--- config.mk ---
export PLATFORM = asap7
export DESIGN_NAME = wrr_arbiter
export DESIGN_NICKNAME = d
export VERILOG_FILES = /design/src/rtl/wrr_arbiter.sv
export SDC_FILE = /design/constraint.sdc
export NUM_CORES = 1
export LEC_CHECK = 0
export ABC_AREA = 1
export BUFFER_PORTS_ARGS = -buffer_cell BUFx4_ASAP7_75t_R
export CORE_MARGIN = 1.5
export CORE_UTILIZATION = 55
export CORNER = BC
export CTS_CLUSTER_DIAMETER = 40
export DETAILED_ROUTE_END_ITERATION = 6
export GPL_TIMING_DRIVEN = 0
export PLACE_DENSITY_LB_ADDON = 0.25
export SYNTH_ARGS = -nofsm -noshare
export SYNTH_HDL_FRONTEND = slang
export SYNTH_SLANG_ARGS = --single-unit
--- constraint.sdc ---
# times in ps, capacitances in fF
create_clock -name clk -period 570 [get_ports clk]
set_input_delay 28.5 -clock clk [delete_from_list [all_inputs] [get_ports clk]]
set_output_delay 28.5 -clock clk [all_outputs]
set_load 0.5 [all_outputs]
--- src/rtl/wrr_arbiter.sv ---
// Weighted round-robin arbiter with a registered one-hot grant.
// A winner keeps the grant for eff_weight accepted beats while it keeps requesting;
// then the priority pointer moves past it and the next winner is granted without a bubble.
// Optional feature: define WRR_ARBITER_LOCK_EN to add the lock input, which pins the
// grant on the current owner without spending credit.
module wrr_arbiter #(
  parameter int unsigned NUM_REQ  = 8,
  parameter int unsigned WEIGHT_W = 4
) (
  input  logic                          clk,
  input  logic                          rst_b,
  input  logic [NUM_REQ-1:0]            req,
  input  logic [NUM_REQ*WEIGHT_W-1:0]   weight,
  input  logic                          gnt_ready,
`ifdef WRR_ARBITER_LOCK_EN
  input  logic [NUM_REQ-1:0]            lock,
`endif
  output logic [NUM_REQ-1:0]            gnt,
  output logic                          gnt_valid,
  output logic [$clog2(NUM_REQ)-1:0]    gnt_id
);

  localparam int unsigned IdW = $clog2(NUM_REQ);

  typedef enum logic [0:0] {StIdle, StGrant} state_e;

  state_e                state_q, state_d;
  logic [IdW-1:0]        ptr_q, ptr_d;
  logic [IdW-1:0]        cur_q, cur_d;
  logic [WEIGHT_W-1:0]   credit_q, credit_d;
  logic [NUM_REQ-1:0]    gnt_q, gnt_d;
  logic [IdW-1:0]        gnt_id_q, gnt_id_d;
  logic                  gnt_valid_q, gnt_valid_d;

  logic [WEIGHT_W-1:0]   weight_arr [NUM_REQ];
  logic [IdW-1:0]        ptr_nxt;
  logic [IdW-1:0]        search_base;
  logic [IdW-1:0]        win_id;
  logic                  win_found;
  logic [WEIGHT_W-1:0]   win_weight;
  logic [WEIGHT_W-1:0]   fresh_credit;
  logic                  lock_hold;
  logic                  load;

  for (genvar i = 0; i < NUM_REQ; i++) begin : g_weight
    assign weight_arr[i] = weight[i*WEIGHT_W +: WEIGHT_W];
  end

`ifdef WRR_ARBITER_LOCK_EN
  assign lock_hold = lock[cur_q] & req[cur_q];
`else
  assign lock_hold = 1'b0;
`endif

  // Pointer after the current owner's turn, wrapping at NUM_REQ-1.
  assign ptr_nxt     = (32'(cur_q) == NUM_REQ - 1) ? '0 : cur_q + 1'b1;
  // In GRANT the only search that matters is the end-of-turn one from ptr_nxt.
  assign search_base = (state_q == StIdle) ? ptr_q : ptr_nxt;

  // First asserted request at or after search_base, wrapping upward.
  always_comb begin
    int unsigned idx;
    idx       = 0;
    win_found = 1'b0;
    win_id    = '0;
    for (int unsigned k = 0; k < NUM_REQ; k++) begin
      idx = (32'(search_base) + k) % NUM_REQ;
      if (!win_found && req[IdW'(idx)]) begin
        win_found = 1'b1;
        win_id    = IdW'(idx);
      end
    end
  end

  // Fresh credit for the winner: a zero weight behaves as one beat.
  assign win_weight   = weight_arr[win_id];
  assign fresh_credit = (win_weight == '0) ? '0 : win_weight - 1'b1;

  // Next-state logic for the FSM, pointer, credit and registered grant outputs.
  always_comb begin
    state_d     = state_q;
    ptr_d       = ptr_q;
    cur_d       = cur_q;
    credit_d    = credit_q;
    gnt_d       = gnt_q;
    gnt_id_d    = gnt_id_q;
    gnt_valid_d = gnt_valid_q;
    load        = 1'b0;
    case (state_q)
      StIdle: begin
        if (win_found) load = 1'b1;
      end
      StGrant: begin
        if (gnt_ready) begin
          if (lock_hold) begin
            // Locked owner keeps the grant; credit is frozen.
          end else if (credit_q != '0 && req[cur_q]) begin
            credit_d = credit_q - 1'b1;
          end else begin
            ptr_d = ptr_nxt;
            if (win_found) begin
              load = 1'b1;
            end else begin
              state_d     = StIdle;
              gnt_d       = '0;
              gnt_id_d    = '0;
              gnt_valid_d = 1'b0;
            end
          end
        end
      end
      default: state_d = StIdle;
    endcase
    if (load) begin
      state_d     = StGrant;
      cur_d       = win_id;
      gnt_d       = {{(NUM_REQ-1){1'b0}}, 1'b1} << win_id;
      gnt_id_d    = win_id;
      gnt_valid_d = 1'b1;
      credit_d    = fresh_credit;
    end
  end

  // State registers; reset drops any remaining burst credit and restarts at ptr 0.
  always_ff @(posedge clk or negedge rst_b) begin
    if (!rst_b) begin
      state_q     <= StIdle;
      ptr_q       <= '0;
      cur_q       <= '0;
      credit_q    <= '0;
      gnt_q       <= '0;
      gnt_id_q    <= '0;
      gnt_valid_q <= 1'b0;
    end else begin
      state_q     <= state_d;
      ptr_q       <= ptr_d;
      cur_q       <= cur_d;
      credit_q    <= credit_d;
      gnt_q       <= gnt_d;
      gnt_id_q    <= gnt_id_d;
      gnt_valid_q <= gnt_valid_d;
    end
  end

  assign gnt       = gnt_q;
  assign gnt_id    = gnt_id_q;
  assign gnt_valid = gnt_valid_q;

endmodule

Yosys cells after proc, flatten, opt, wreduce, memory -nomap -nowiden --
Index checks and enable logic that the tools add are counted.
Word-level totals: flip-flop bits (word level) 23, output and inout bits 12
Cells by class: $add $sub $neg 10, order comparisons 10, equal/unequal tests 3, shift-type cells 1, mux-type cells 67, bitwise operators 3, reduce and logical (&&, ||, !) cells 23
Operators by type and width (count):
- $mux W3 | 15
- $mux W8 | 5
- $lt A3 B4 Y1 const B | 9
- $mux W1 | 29
- $mux W4 | 7
- $bmux W1 S3 | 9
- $add A3 B3 Y3 const B | 4
- $bmux W4 S3 | 1
- $logic_and A1 B1 Y1 | 8
- $shl A1 B3 Y8 const A | 1
- $sub A4 B1 Y4 const B | 2
- $logic_not A1 Y1 | 7
- $add A3 B1 Y3 const B | 2
- $add A3 B2 Y3 const B | 2
- $reduce_and A3 Y1 | 2
- $reduce_bool A2 Y1 | 3
- $ge A4 B4 Y1 const B | 1
- $logic_not A4 Y1 | 1
- $not A3 Y4 | 1
- $reduce_and A4 Y1 | 1
- $reduce_bool A4 Y1 | 1
- $eq A3 B3 Y1 const B | 1
- $ne A2 B1 Y1 const B | 1
- $ne A2 B2 Y1 const B | 1
- other kinds (2) | 3

Logic depth before layout (Yosys ltp) --
Gate-level depths: netlist of the first run.
depth after elaboration 34, gate-level depth with buffers 25

Worst setup path before layout of the first run --
Ideal clock, no wire load.
path kind reg-to-reg, start point register state_q, end point register credit_q[0], setup time 15.1 ps, arrival time 426.3 ps, required time 554.9 ps, path slack 128.6 ps, cell stages (with the launch flop) 23, path buffers 2, clock period less this slack 441.4 ps, path through DFFASRHQNx1 -> BUFx4f -> INVx5 -> NOR2x1 -> AOI21x1 -> XOR2x2 -> NOR2x1 -> OAI21x1 -> AOI21x1 -> NAND3x2 -> NOR2x2 -> NAND3x2 -> OAI21x1 -> NAND2x2 -> BUFx6f -> NAND2x1 -> AOI21x1 -> OAI21x1 -> NAND2x1 -> NOR2x1 -> NAND2x1 -> NAND2x1 -> AOI21x1
Between the ends: longest elaborated chain between the ends 32, elaborated cells on any way between the ends 71, classes of those cells add/sub (8); mux (42); bitwise (2); reduce/logical (19)
RTL lines:
- from (decl) | RTL line 27 | state_e state_q, state_d;
- from (signal assigned) | RTL line 127 | state_q <= StIdle;
- from (signal assigned) | RTL line 135 | state_q <= state_d;
- branches (longest 32 deep; another with $add A3 B1 Y3)
- to (signal assigned) | RTL line 138 | credit_q <= credit_d;
- to (decl) | RTL line 30 | logic [WEIGHT_W-1:0] credit_q, credit_d;
Several ways; the timed one is not identified. The select of a mux whose other input is x is not followed. A chain may end at the register's enable or synchronous reset.

Worst setup path after layout of the first run --
Same ends and word-level chain as after synthesis.

==> flow_summary.json, run 1 <==
{
  "status": "finished, final reports clean",
  "post-cts-setup-buffers": 0,
  "worst_ep_arrival_time_ps": 508,
  "r2r-end": "credit_q[0]$_DFFE_PN0P_",
  "hold_viol_final": 0,
  "wl_m2_um": 322,
  "cts_buffer_depth": 2,
  "cts_htree_levels": 1,
  "root_buffer": "BUFx2",
  "hpwl_um": 747,
  "worstSetupPathType": "register to register",
  "die-area_sq_um": 144,
  "finalSetupViolations": 0,
  "drive_gt1_share_pct": 25.6,
  "clock-sinks": 23,
  "multiInputGateArea_sq_um": 31.3,
  "wirelength_um": 877,
  "route.detailed.drc": 0,
  "grt_first_pass_wirelength_um": 1480,
  "post-route-min-period_ps": 486,
  "cts_buffers": 3,
  "cp_max_fo": 10,
  "first_pass_iters": 3,
  "ys_warn_count": 1,
  "ant_nets": 0,
  "wl_m3_um": 454,
  "finalClockSkew_ps": 2.88,
  "routedWlPerCell_um": 1.62,
  "grt_pass1_vias": 3380,
  "r2r_cells": 22,
  "grt_overflow": 0,
  "cap_violations": 0,
  "gp_congestion": 0.546,
  "hold_class": "primary input to async pin",
  "path_clk_slew_ps": 27,
  "final_cell_mix": "68 x INVx1, 58 x NAND2x1, 54 x BUFx4",
  "clk_latency_ps": 35,
  "track_usage_pct": 7.35,
  "initial_utilization_pct": 57.5,
  "cts_resized": 0,
  "netlist_area_sq_um": 44.5,
  "reg2reg_from": "state_q$_DFF_PN0_",
  "finalMaxSlewViolations": 0,
  "critical_path.endpoint": "credit_q[0]$_DFFE_PN0P_",
  "crit_path_start": "state_q$_DFF_PN0_",
  "rsz0062_at_grt": "no",
  "syn_avg_cell_area_sq_um": 0.112,
  "yosysUniqueCellTypes": 33,
  "finalNetCount": 521,
  "vias": 3424,
  "cts_tree": "done",
  "n_antenna_cell": 0,
  "drt_iter0_drc": 81,
  "synthCells": 396,
  "fin_setup_tns_ps": 0,
  "die_w_um": 12.0,
  "vias_per_cell": 6.33,
  "core.rowCount": 32,
  "die_h_um": 12.0,
  "wl_m4_um": 77,
  "layout_commonest_cell": "INVx1",
  "synth-seq-cells": 23,
  "grt_max_degree": 24,
  "ys_seq_area_share_pct": 19.6,
  "seq_area_sq_um": 8.72,
  "worstMarginPinSlew_ps": 73.6,
  "core-area_sq_um": 77.4,
  "relSlewSlack_pct": 77.0,
  "cp-end-kind": "register",
  "cp.required_ps": 592,
  "rrSetupSlack_ps": 84,
  "portBuffers": 54,
  "ioPinCount": 55,
  "fmax_mhz": 2060,
  "fill_cells": 445,
  "ctsHoldBuffers": 1,
  "syn_to_final_growth_pct": 19.6,
  "cp-start-kind": "register",
  "period_share_pct": 85.2
}
[how the worst min path moves through the flow]
stage                                    endpoint  slack (ps)  depth (start not counted)
final                       gnt_valid$_DFFE_PN0P_           7                          2
after global routing        gnt_valid$_DFFE_PN0P_           7                          2
after CTS                      gnt[2]$_DFFE_PN0P_           8                          2
after detailed placement       gnt[2]$_DFFE_PN0P_          37                          1
after global placement         gnt[6]$_DFFE_PN0P_          38                          1
after floorplan           credit_q[0]$_DFFE_PN0P_          12                          0
[flip-flops by register name (all words and copies together) (netlist names)]
name	flops
gnt	8
credit_q	4
cur_q	3
gnt_id	3
ptr_q	3
gnt_valid	1
state_q	1
[per-stage QoR]
| step | hold WS [ps] | utilization (%) | cells | cell area [sq um] | setup WS [ps] |
|---|---|---|---|---|---|
| 6_report | 6.56 | 68.7 | 541 | 53.2 | 84.4 |
| 5_1_grt | 7.47 | 68.7 | 541 | 53.2 | 64.8 |
| 4_1_cts | 7.64 | 68.7 | 541 | 53.2 | 85.4 |
| 3_5_place_dp | 37.3 | 68.2 | 536 | 52.8 | 89.9 |
| 3_3_place_gp | 37.8 | 68.2 | 536 | 52.8 | 94.3 |
| 2_1_floorplan | 11.6 | - | 418 | 45.5 | 129 |
[critical path: stages (launching register included)]
cell,delay [ps]
DFFASRHQNx1,44
BUFx4f,22
INVx5,13
NOR2x1,11
AOI21x1,36
XOR2x2,46
NOR2x1,16
OAI21x1,14
AOI21x1,24
NAND3x2,24
NOR2x2,15
NAND3x2,18
OAI21x1,31
NAND2x2,33
BUFx6f,24
NAND2x1,9
AOI21x1,10
OAI21x1,10
NAND2x1,15
NOR2x1,12
NAND2x1,13
NAND2x1,9
AOI21x1,10
[area by class of cell]
class	instances	area share, %
Multi-Input combinational cell	288	58.8
Sequential cell	23	16.4
Inverter	71	6.06
Tap cell	64	3.51
Clock buffer	4	0.548
Tie cell	23	1.89
Buffer	13	2.27
Timing Repair Buffer	55	10.5
[synth_stat cells]
cell type,instances,share of area [%]
AND2x2,15,2.9
AND2x4,1,0.33
AND3x1,2,0.39
AO21x1,12,2.4
AO221x1,2,0.66
AO32x1,10,2.6
AOI211x1,2,0.79
AOI21x1,49,13
BUFx2,7,1.1
BUFx3,2,0.39
BUFx4f,2,0.52
BUFx6f,2,0.66
DFFASRHQNx1,23,20
INVx1,68,6.7
INVx2,1,0.13
INVx4,1,0.20
INVx5,1,0.23
NAND2x1,58,11
NAND2x2,4,1.3
NAND3x1,11,4.0
NAND3x2,2,1.3
NOR2x1,47,9.2
NOR2x2,3,0.98
NOR3x1,2,0.72
OA21x2,8,1.8
OA22x2,1,0.33
OAI21x1,44,12
OR2x2,2,0.39
OR3x1,1,0.20
OR4x1,1,0.23
TIEHIx1,1,0.098
XNOR2x2,1,0.36
XOR2x2,10,3.6
[logic make-up after synthesis]
logic type	after synthesis	synth area share [%]
flops	23	19.6
xor+xnor	11	3.96
simple gates	149	33.4
compound gates	128	33.0
buf+inv	84	9.96
other cells	1	0.0983
[routing by layer]
metal  global-route usage, %  part of all wire, %  vias up
M7                         0                    0        -
M6                         0                    0        0
M5                      1.39                  2.6        0
M4                      2.16                  8.8       25
M3                      16.4                   52      172
M2                      15.3                   37     1813
M1                         -                    -     1414
Power of run 1 is not shown: default switching activity piles up to over one toggle a cycle in this logic, so the estimate is an artifact.
==> run 2, diff against run 1 <==
- BUFFER_PORTS_ARGS: -buffer_cell BUFx4_ASAP7_75t_R -> default
- DONT_BUFFER_PORTS: default -> 1
==> run 2 against run 1 <==
  * Routed wire length decreased by 6.0%
  * Clock skew is 0.27 ps higher
  * Via count fell by 5.7%
  * First-iteration DRC count fell by 23%
  * Maximum frequency grew 0.65%
  * Non-clock buffer count fell by 53
  * Critical path depth is the same
  * Global-route usage down 0.47 points
  * Hold slack worse by 2.8 ps
  * Critical endpoint is now credit_q[1]$_DFFE_PN0P_
  * Largest cell class unchanged
==> flow_summary.json, run 2 (synthesized netlist as in run 1, its figures left out) <==
{
  "status": "finished, final reports clean",
  "grt_overflow": 0,
  "syn_to_final_growth_pct": 7.34,
  "grt_pass1_vias": 3033,
  "crit_path_start": "state_q$_DFF_PN0_",
  "final_cell_mix": "68 x INVx1, 58 x NAND2x1, 49 x AOI21x1",
  "critical_path.endpoint": "credit_q[1]$_DFFE_PN0P_",
  "ant_nets": 0,
  "ctsHoldBuffers": 1,
  "multiInputGateArea_sq_um": 31.3,
  "wirelength_um": 824,
  "hpwl_um": 697,
  "initial_utilization_pct": 57.5,
  "largest_reg_flops": 8,
  "grt_max_degree": 24,
  "use_m3_pct": 14.2,
  "relSlewSlack_pct": 77.5,
  "layout_commonest_cell": "INVx1",
  "root_buffer": "BUFx2",
  "rsz0062_at_grt": "no",
  "post-cts-setup-buffers": 0,
  "fill_cells": 431,
  "grt_first_pass_wirelength_um": 1380,
  "route.detailed.drc": 0,
  "reg2reg_from": "state_q$_DFF_PN0_",
  "gp_congestion": 0.544,
  "die_w_um": 12.0,
  "routedWlPerCell_um": 1.69,
  "m4_usage_pct": 2.89,
  "drt_iter0_drc": 62,
  "m2_usage_pct": 14.9,
  "cap_violations": 0,
  "drive_gt1_share_pct": 16.3,
  "first_pass_iters": 2,
  "fin_setup_tns_ps": 0,
  "worstMarginPinSlew_ps": 72.1,
  "worst_ep_arrival_time_ps": 505,
  "n_antenna_cell": 0,
  "vias_per_cell": 6.62,
  "vias": 3229,
  "finalMaxSlewViolations": 0,
  "finalSetupViolations": 0,
  "seq_area_sq_um": 8.72,
  "core.rowCount": 32,
  "hold_viol_final": 0,
  "die_h_um": 12.0,
  "rrSetupSlack_ps": 88,
  "ioPinCount": 55,
  "cp-end-kind": "register",
  "path_clk_slew_ps": 27,
  "cp.required_ps": 592,
  "finalNetCount": 468,
  "cp_max_fo": 10,
  "cts_buffers": 3,
  "cts_buffer_depth": 2,
  "busiest_layer": "M2",
  "clk_latency_ps": 35,
  "portBuffers": 0,
  "cts_resized": 0,
  "cp-start-kind": "register",
  "core-area_sq_um": 77.4,
  "cts_htree_levels": 1,
  "post-route-min-period_ps": 482,
  "finalClockSkew_ps": 3.15,
  "die-area_sq_um": 144,
  "r2r-end": "credit_q[1]$_DFFE_PN0P_",
  "period_share_pct": 84.6,
  "hold_class": "primary input to register",
  "clock-sinks": 23,
  "cts_tree": "done",
  "r2r_cells": 22,
  "worstSetupPathType": "register to register",
  "fmax_mhz": 2070,
  "track_usage_pct": 6.88
}
## run 2: cell types whose count changed in the layout (fill, tap and decap cells not counted)
cell	change
BUFx4	-54
BUFx2	+1
## run 2: area by class of cell
| type | instances | share of cell area [%] |
|---|---|---|
| Buffer | 13 | 2.53 |
| Clock buffer | 4 | 0.611 |
| Inverter | 71 | 6.75 |
| Multi-Input combinational cell | 288 | 65.5 |
| Sequential cell | 23 | 18.3 |
| Tap cell | 64 | 3.91 |
| Tie cell | 23 | 2.11 |
| Timing Repair Buffer | 2 | 0.305 |
## run 2: critical path, stage by stage (launching register included)
cell and delay [ps]:
DFFASRHQNx1 44, BUFx4f 22, INVx5 13, NOR2x1 11, AOI21x1 36, XOR2x2 47
NOR2x1 16, OAI21x1 14, AOI21x1 24, NAND3x2 24, NOR2x2 15, NAND3x2 18
OAI21x1 30, NAND2x2 33, BUFx6f 24, NAND2x1 9, AOI21x1 9, OAI21x1 9
NAND2x1 15, NOR2x1 12, NAND2x1 13, NAND2x1 9, AOI21x1 10
## run 2: through the flow
stage	cells	utilization, %	instance area [sq um]	hold WS (ps)	worst slack [ps]
detailed placement	482	61.1	47.3	12.1	92.3
finish	488	61.7	47.8	3.77	87.6
global route	488	61.7	47.8	3.57	63.7
CTS	487	61.6	47.7	0.675	87.9
floorplan	418	-	45.5	11.6	129
global placement	482	61.1	47.3	12.1	94.1
## run 2: per-layer routing
layer / vias up / wire [um] / part of all wire (%)
M6: 0 / 0 / 0
M3: 170 / 405 / 49
M7: - / 0 / 0
M5: 0 / 24 / 2.9
M1: 1308 / - / -
M2: 1726 / 304 / 37
M4: 25 / 90 / 11
## run 2: worst min-delay path by stage
stage	start	end	cells after the start
finish	gnt_ready	state_q$_DFF_PN0_	3
global route	gnt_ready	state_q$_DFF_PN0_	3
CTS	rst_b	gnt_id[1]$_DFFE_PN0P_	1
detailed placement	rst_b	gnt[6]$_DFFE_PN0P_	0
global placement	rst_b	gnt[6]$_DFFE_PN0P_	0
floorplan	rst_b	credit_q[0]$_DFFE_PN0P_	0
Power of run 2 is left out for the same reason.
==> run 3, diff against run 2 <==
- clock period: 570 -> 460 ps (I/O delays scaled with it)
==> run 3 against run 2 <==
  * First-iteration DRC count shrank 6.5%
  * Routed wire length increased by 3.4%
  * Maximum frequency is 9.1% higher
  * Non-clock buffer count increased by 29
  * Clock skew decreased by 0.18 ps
  * Global-route usage barely moved
==> flow_summary.json, run 3 (synthesized netlist as in run 1, its figures left out) <==
{
  "wl_m4_um": 104,
  "hold_class": "primary input to async pin",
  "die_w_um": 12.0,
  "cts_tree": "done",
  "routedWlPerCell_um": 1.65,
  "drt_iter0_drc": 58,
  "wl_m2_um": 301,
  "track_usage_pct": 6.93,
  "initial_utilization_pct": 57.5,
  "cp.required_ps": 482,
  "die-area_sq_um": 144,
  "ant_nets": 0,
  "utilization_pct": 65.6,
  "cts_buffer_depth": 2,
  "status": "finished, final reports clean",
  "layout_commonest_cell": "INVx1",
  "ioPinCount": 55,
  "drive_gt1_share_pct": 23.2,
  "crit_family": "simple AND/OR/NAND/NOR gates",
  "cts_buffers": 3,
  "finalClockSkew_ps": 2.97,
  "crit_path_start": "cur_q[0]$_DFFE_PN0P_",
  "fin_setup_tns_ps": 0,
  "gp_congestion": 0.544,
  "cpPeakStageDelay_ps": 44,
  "clock-sinks": 23,
  "period_share_pct": 96.1,
  "relSlewSlack_pct": 77.4,
  "critical_path.slowest_cell": "DFFASRHQNx1",
  "final_cell_mix": "67 x INVx1, 57 x NAND2x1, 49 x AOI21x1",
  "path_clk_slew_ps": 27,
  "root_buffer": "BUFx2",
  "grt_max_degree": 24,
  "cp_max_fo": 9,
  "worst_ep_arrival_time_ps": 465,
  "wirelength_um": 852,
  "cp-end-kind": "register",
  "syn_to_final_growth_pct": 14.2,
  "core-area_sq_um": 77.4,
  "hpwl_um": 697,
  "wl_m3_um": 421,
  "die_h_um": 12.0,
  "reg2reg_from": "cur_q[0]$_DFFE_PN0P_",
  "worstMarginPinSlew_ps": 72.2,
  "largest_reg_flops": 8,
  "route.detailed.drc": 0,
  "worstSetupPathType": "register to register",
  "vias_per_cell": 6.59,
  "fmax_mhz": 2260,
  "clk_latency_ps": 35,
  "core.rowCount": 32,
  "top_layer": "M5",
  "grt_pass1_vias": 3065,
  "first_pass_iters": 4,
  "finalMaxSlewViolations": 0,
  "grt_first_pass_wirelength_um": 1390,
  "cp-start-kind": "register",
  "vias": 3406,
  "hold_viol_final": 0,
  "grt_overflow": 0,
  "n_antenna_cell": 0,
  "cts_htree_levels": 1,
  "cap_violations": 0,
  "crit_buf_inv": 4,
  "finalNetCount": 497,
  "finalSetupViolations": 0,
  "path_cells": "BUFx4f, XOR2x2, AOI21x1, BUFx3, NAND2x2, BUFx3, AOI21x1, OAI21x1, AOI21x1, NAND3x2, NOR3x1, NAND2x1, NAND2x2, NAND2x2, BUFx6f, NAND2x1, AOI21x1, OAI21x1, NAND2x1, NOR2x1, NAND2x1, NAND2x1, AOI21x1",
  "portBuffers": 0,
  "post-route-min-period_ps": 442
}
[run 3: cell types whose count changed in the layout (fill, tap and decap cells not counted), sizes merged]
cell and change:
BUF +29
[run 3: repair_timing]
item | CTS | global route
pin swaps | 3 | 11
endpoints found under the hold margin | 24 | 0
hold buffers | 3 | 0
endpoints found under the setup margin | 4 | 4
resized for setup | 5 | 11
gates cloned | 0 | 1
setup buffers | 9 | 18
[run 3: final timing paths]
path,slack (ps),cells past startpoint,end
max in group asynchronous,438,2,credit_q[0]$_DFFE_PN0P_
worst min register to register,47,2,gnt[6]$_DFFE_PN0P_
min in group clk,10,4,state_q$_DFF_PN0_
worst max register to register,18,23,credit_q[0]$_DFFE_PN0P_
worst max-delay path,18,23,credit_q[0]$_DFFE_PN0P_
worst min-delay path,7,2,gnt[7]$_DFFE_PN0P_
[run 3: cell type report]
class                      count  area [sq um]
multi-input combinational    288          31.7
clock buffer                   4         0.292
buffer                        13          1.39
sequential                    23          8.72
tap                           64          1.87
inverter                      71          3.24
tie                           23          1.01
fill                         420          26.6
timing repair buffer          31          2.67
[run 3: metal layers]
layer  global-route usage [%]  up-vias
M1                          -     1366
M4                       2.89       25
M2                       15.0     1817
M5                       1.25        0
M7                          0        -
M3                       14.3      198
M6                          0        0
[run 3: stage by stage]
stage / setup slack [ps] / area [sq um] / hold WS, ps / instances
3_5_place_dp: -17.7 / 47.3 / 6.58 / 482
6_report: 17.7 / 50.8 / 6.59 / 517
2_1_floorplan: 18.6 / 45.5 / 6.10 / 418
3_3_place_gp: -15.9 / 47.3 / 6.61 / 482
4_1_cts: 0.731 / 48.8 / 6.72 / 498
5_1_grt: -1.29 / 50.8 / 5.88 / 517
[run 3: worst reg2reg max path, stage by stage, from the launching register on]
cell and delay [ps]:
DFFASRHQNx1 44, BUFx4f 21, XOR2x2 29, AOI21x1 12, BUFx3 20, NAND2x2 14
BUFx3 16, AOI21x1 10, OAI21x1 16, AOI21x1 23, NAND3x2 28, NOR3x1 18
NAND2x1 23, NAND2x2 20, NAND2x2 26, BUFx6f 22, NAND2x1 10, AOI21x1 10
OAI21x1 9, NAND2x1 15, NOR2x1 12, NAND2x1 13, NAND2x1 10, AOI21x1 10
Power of run 3 is left out for the same reason.
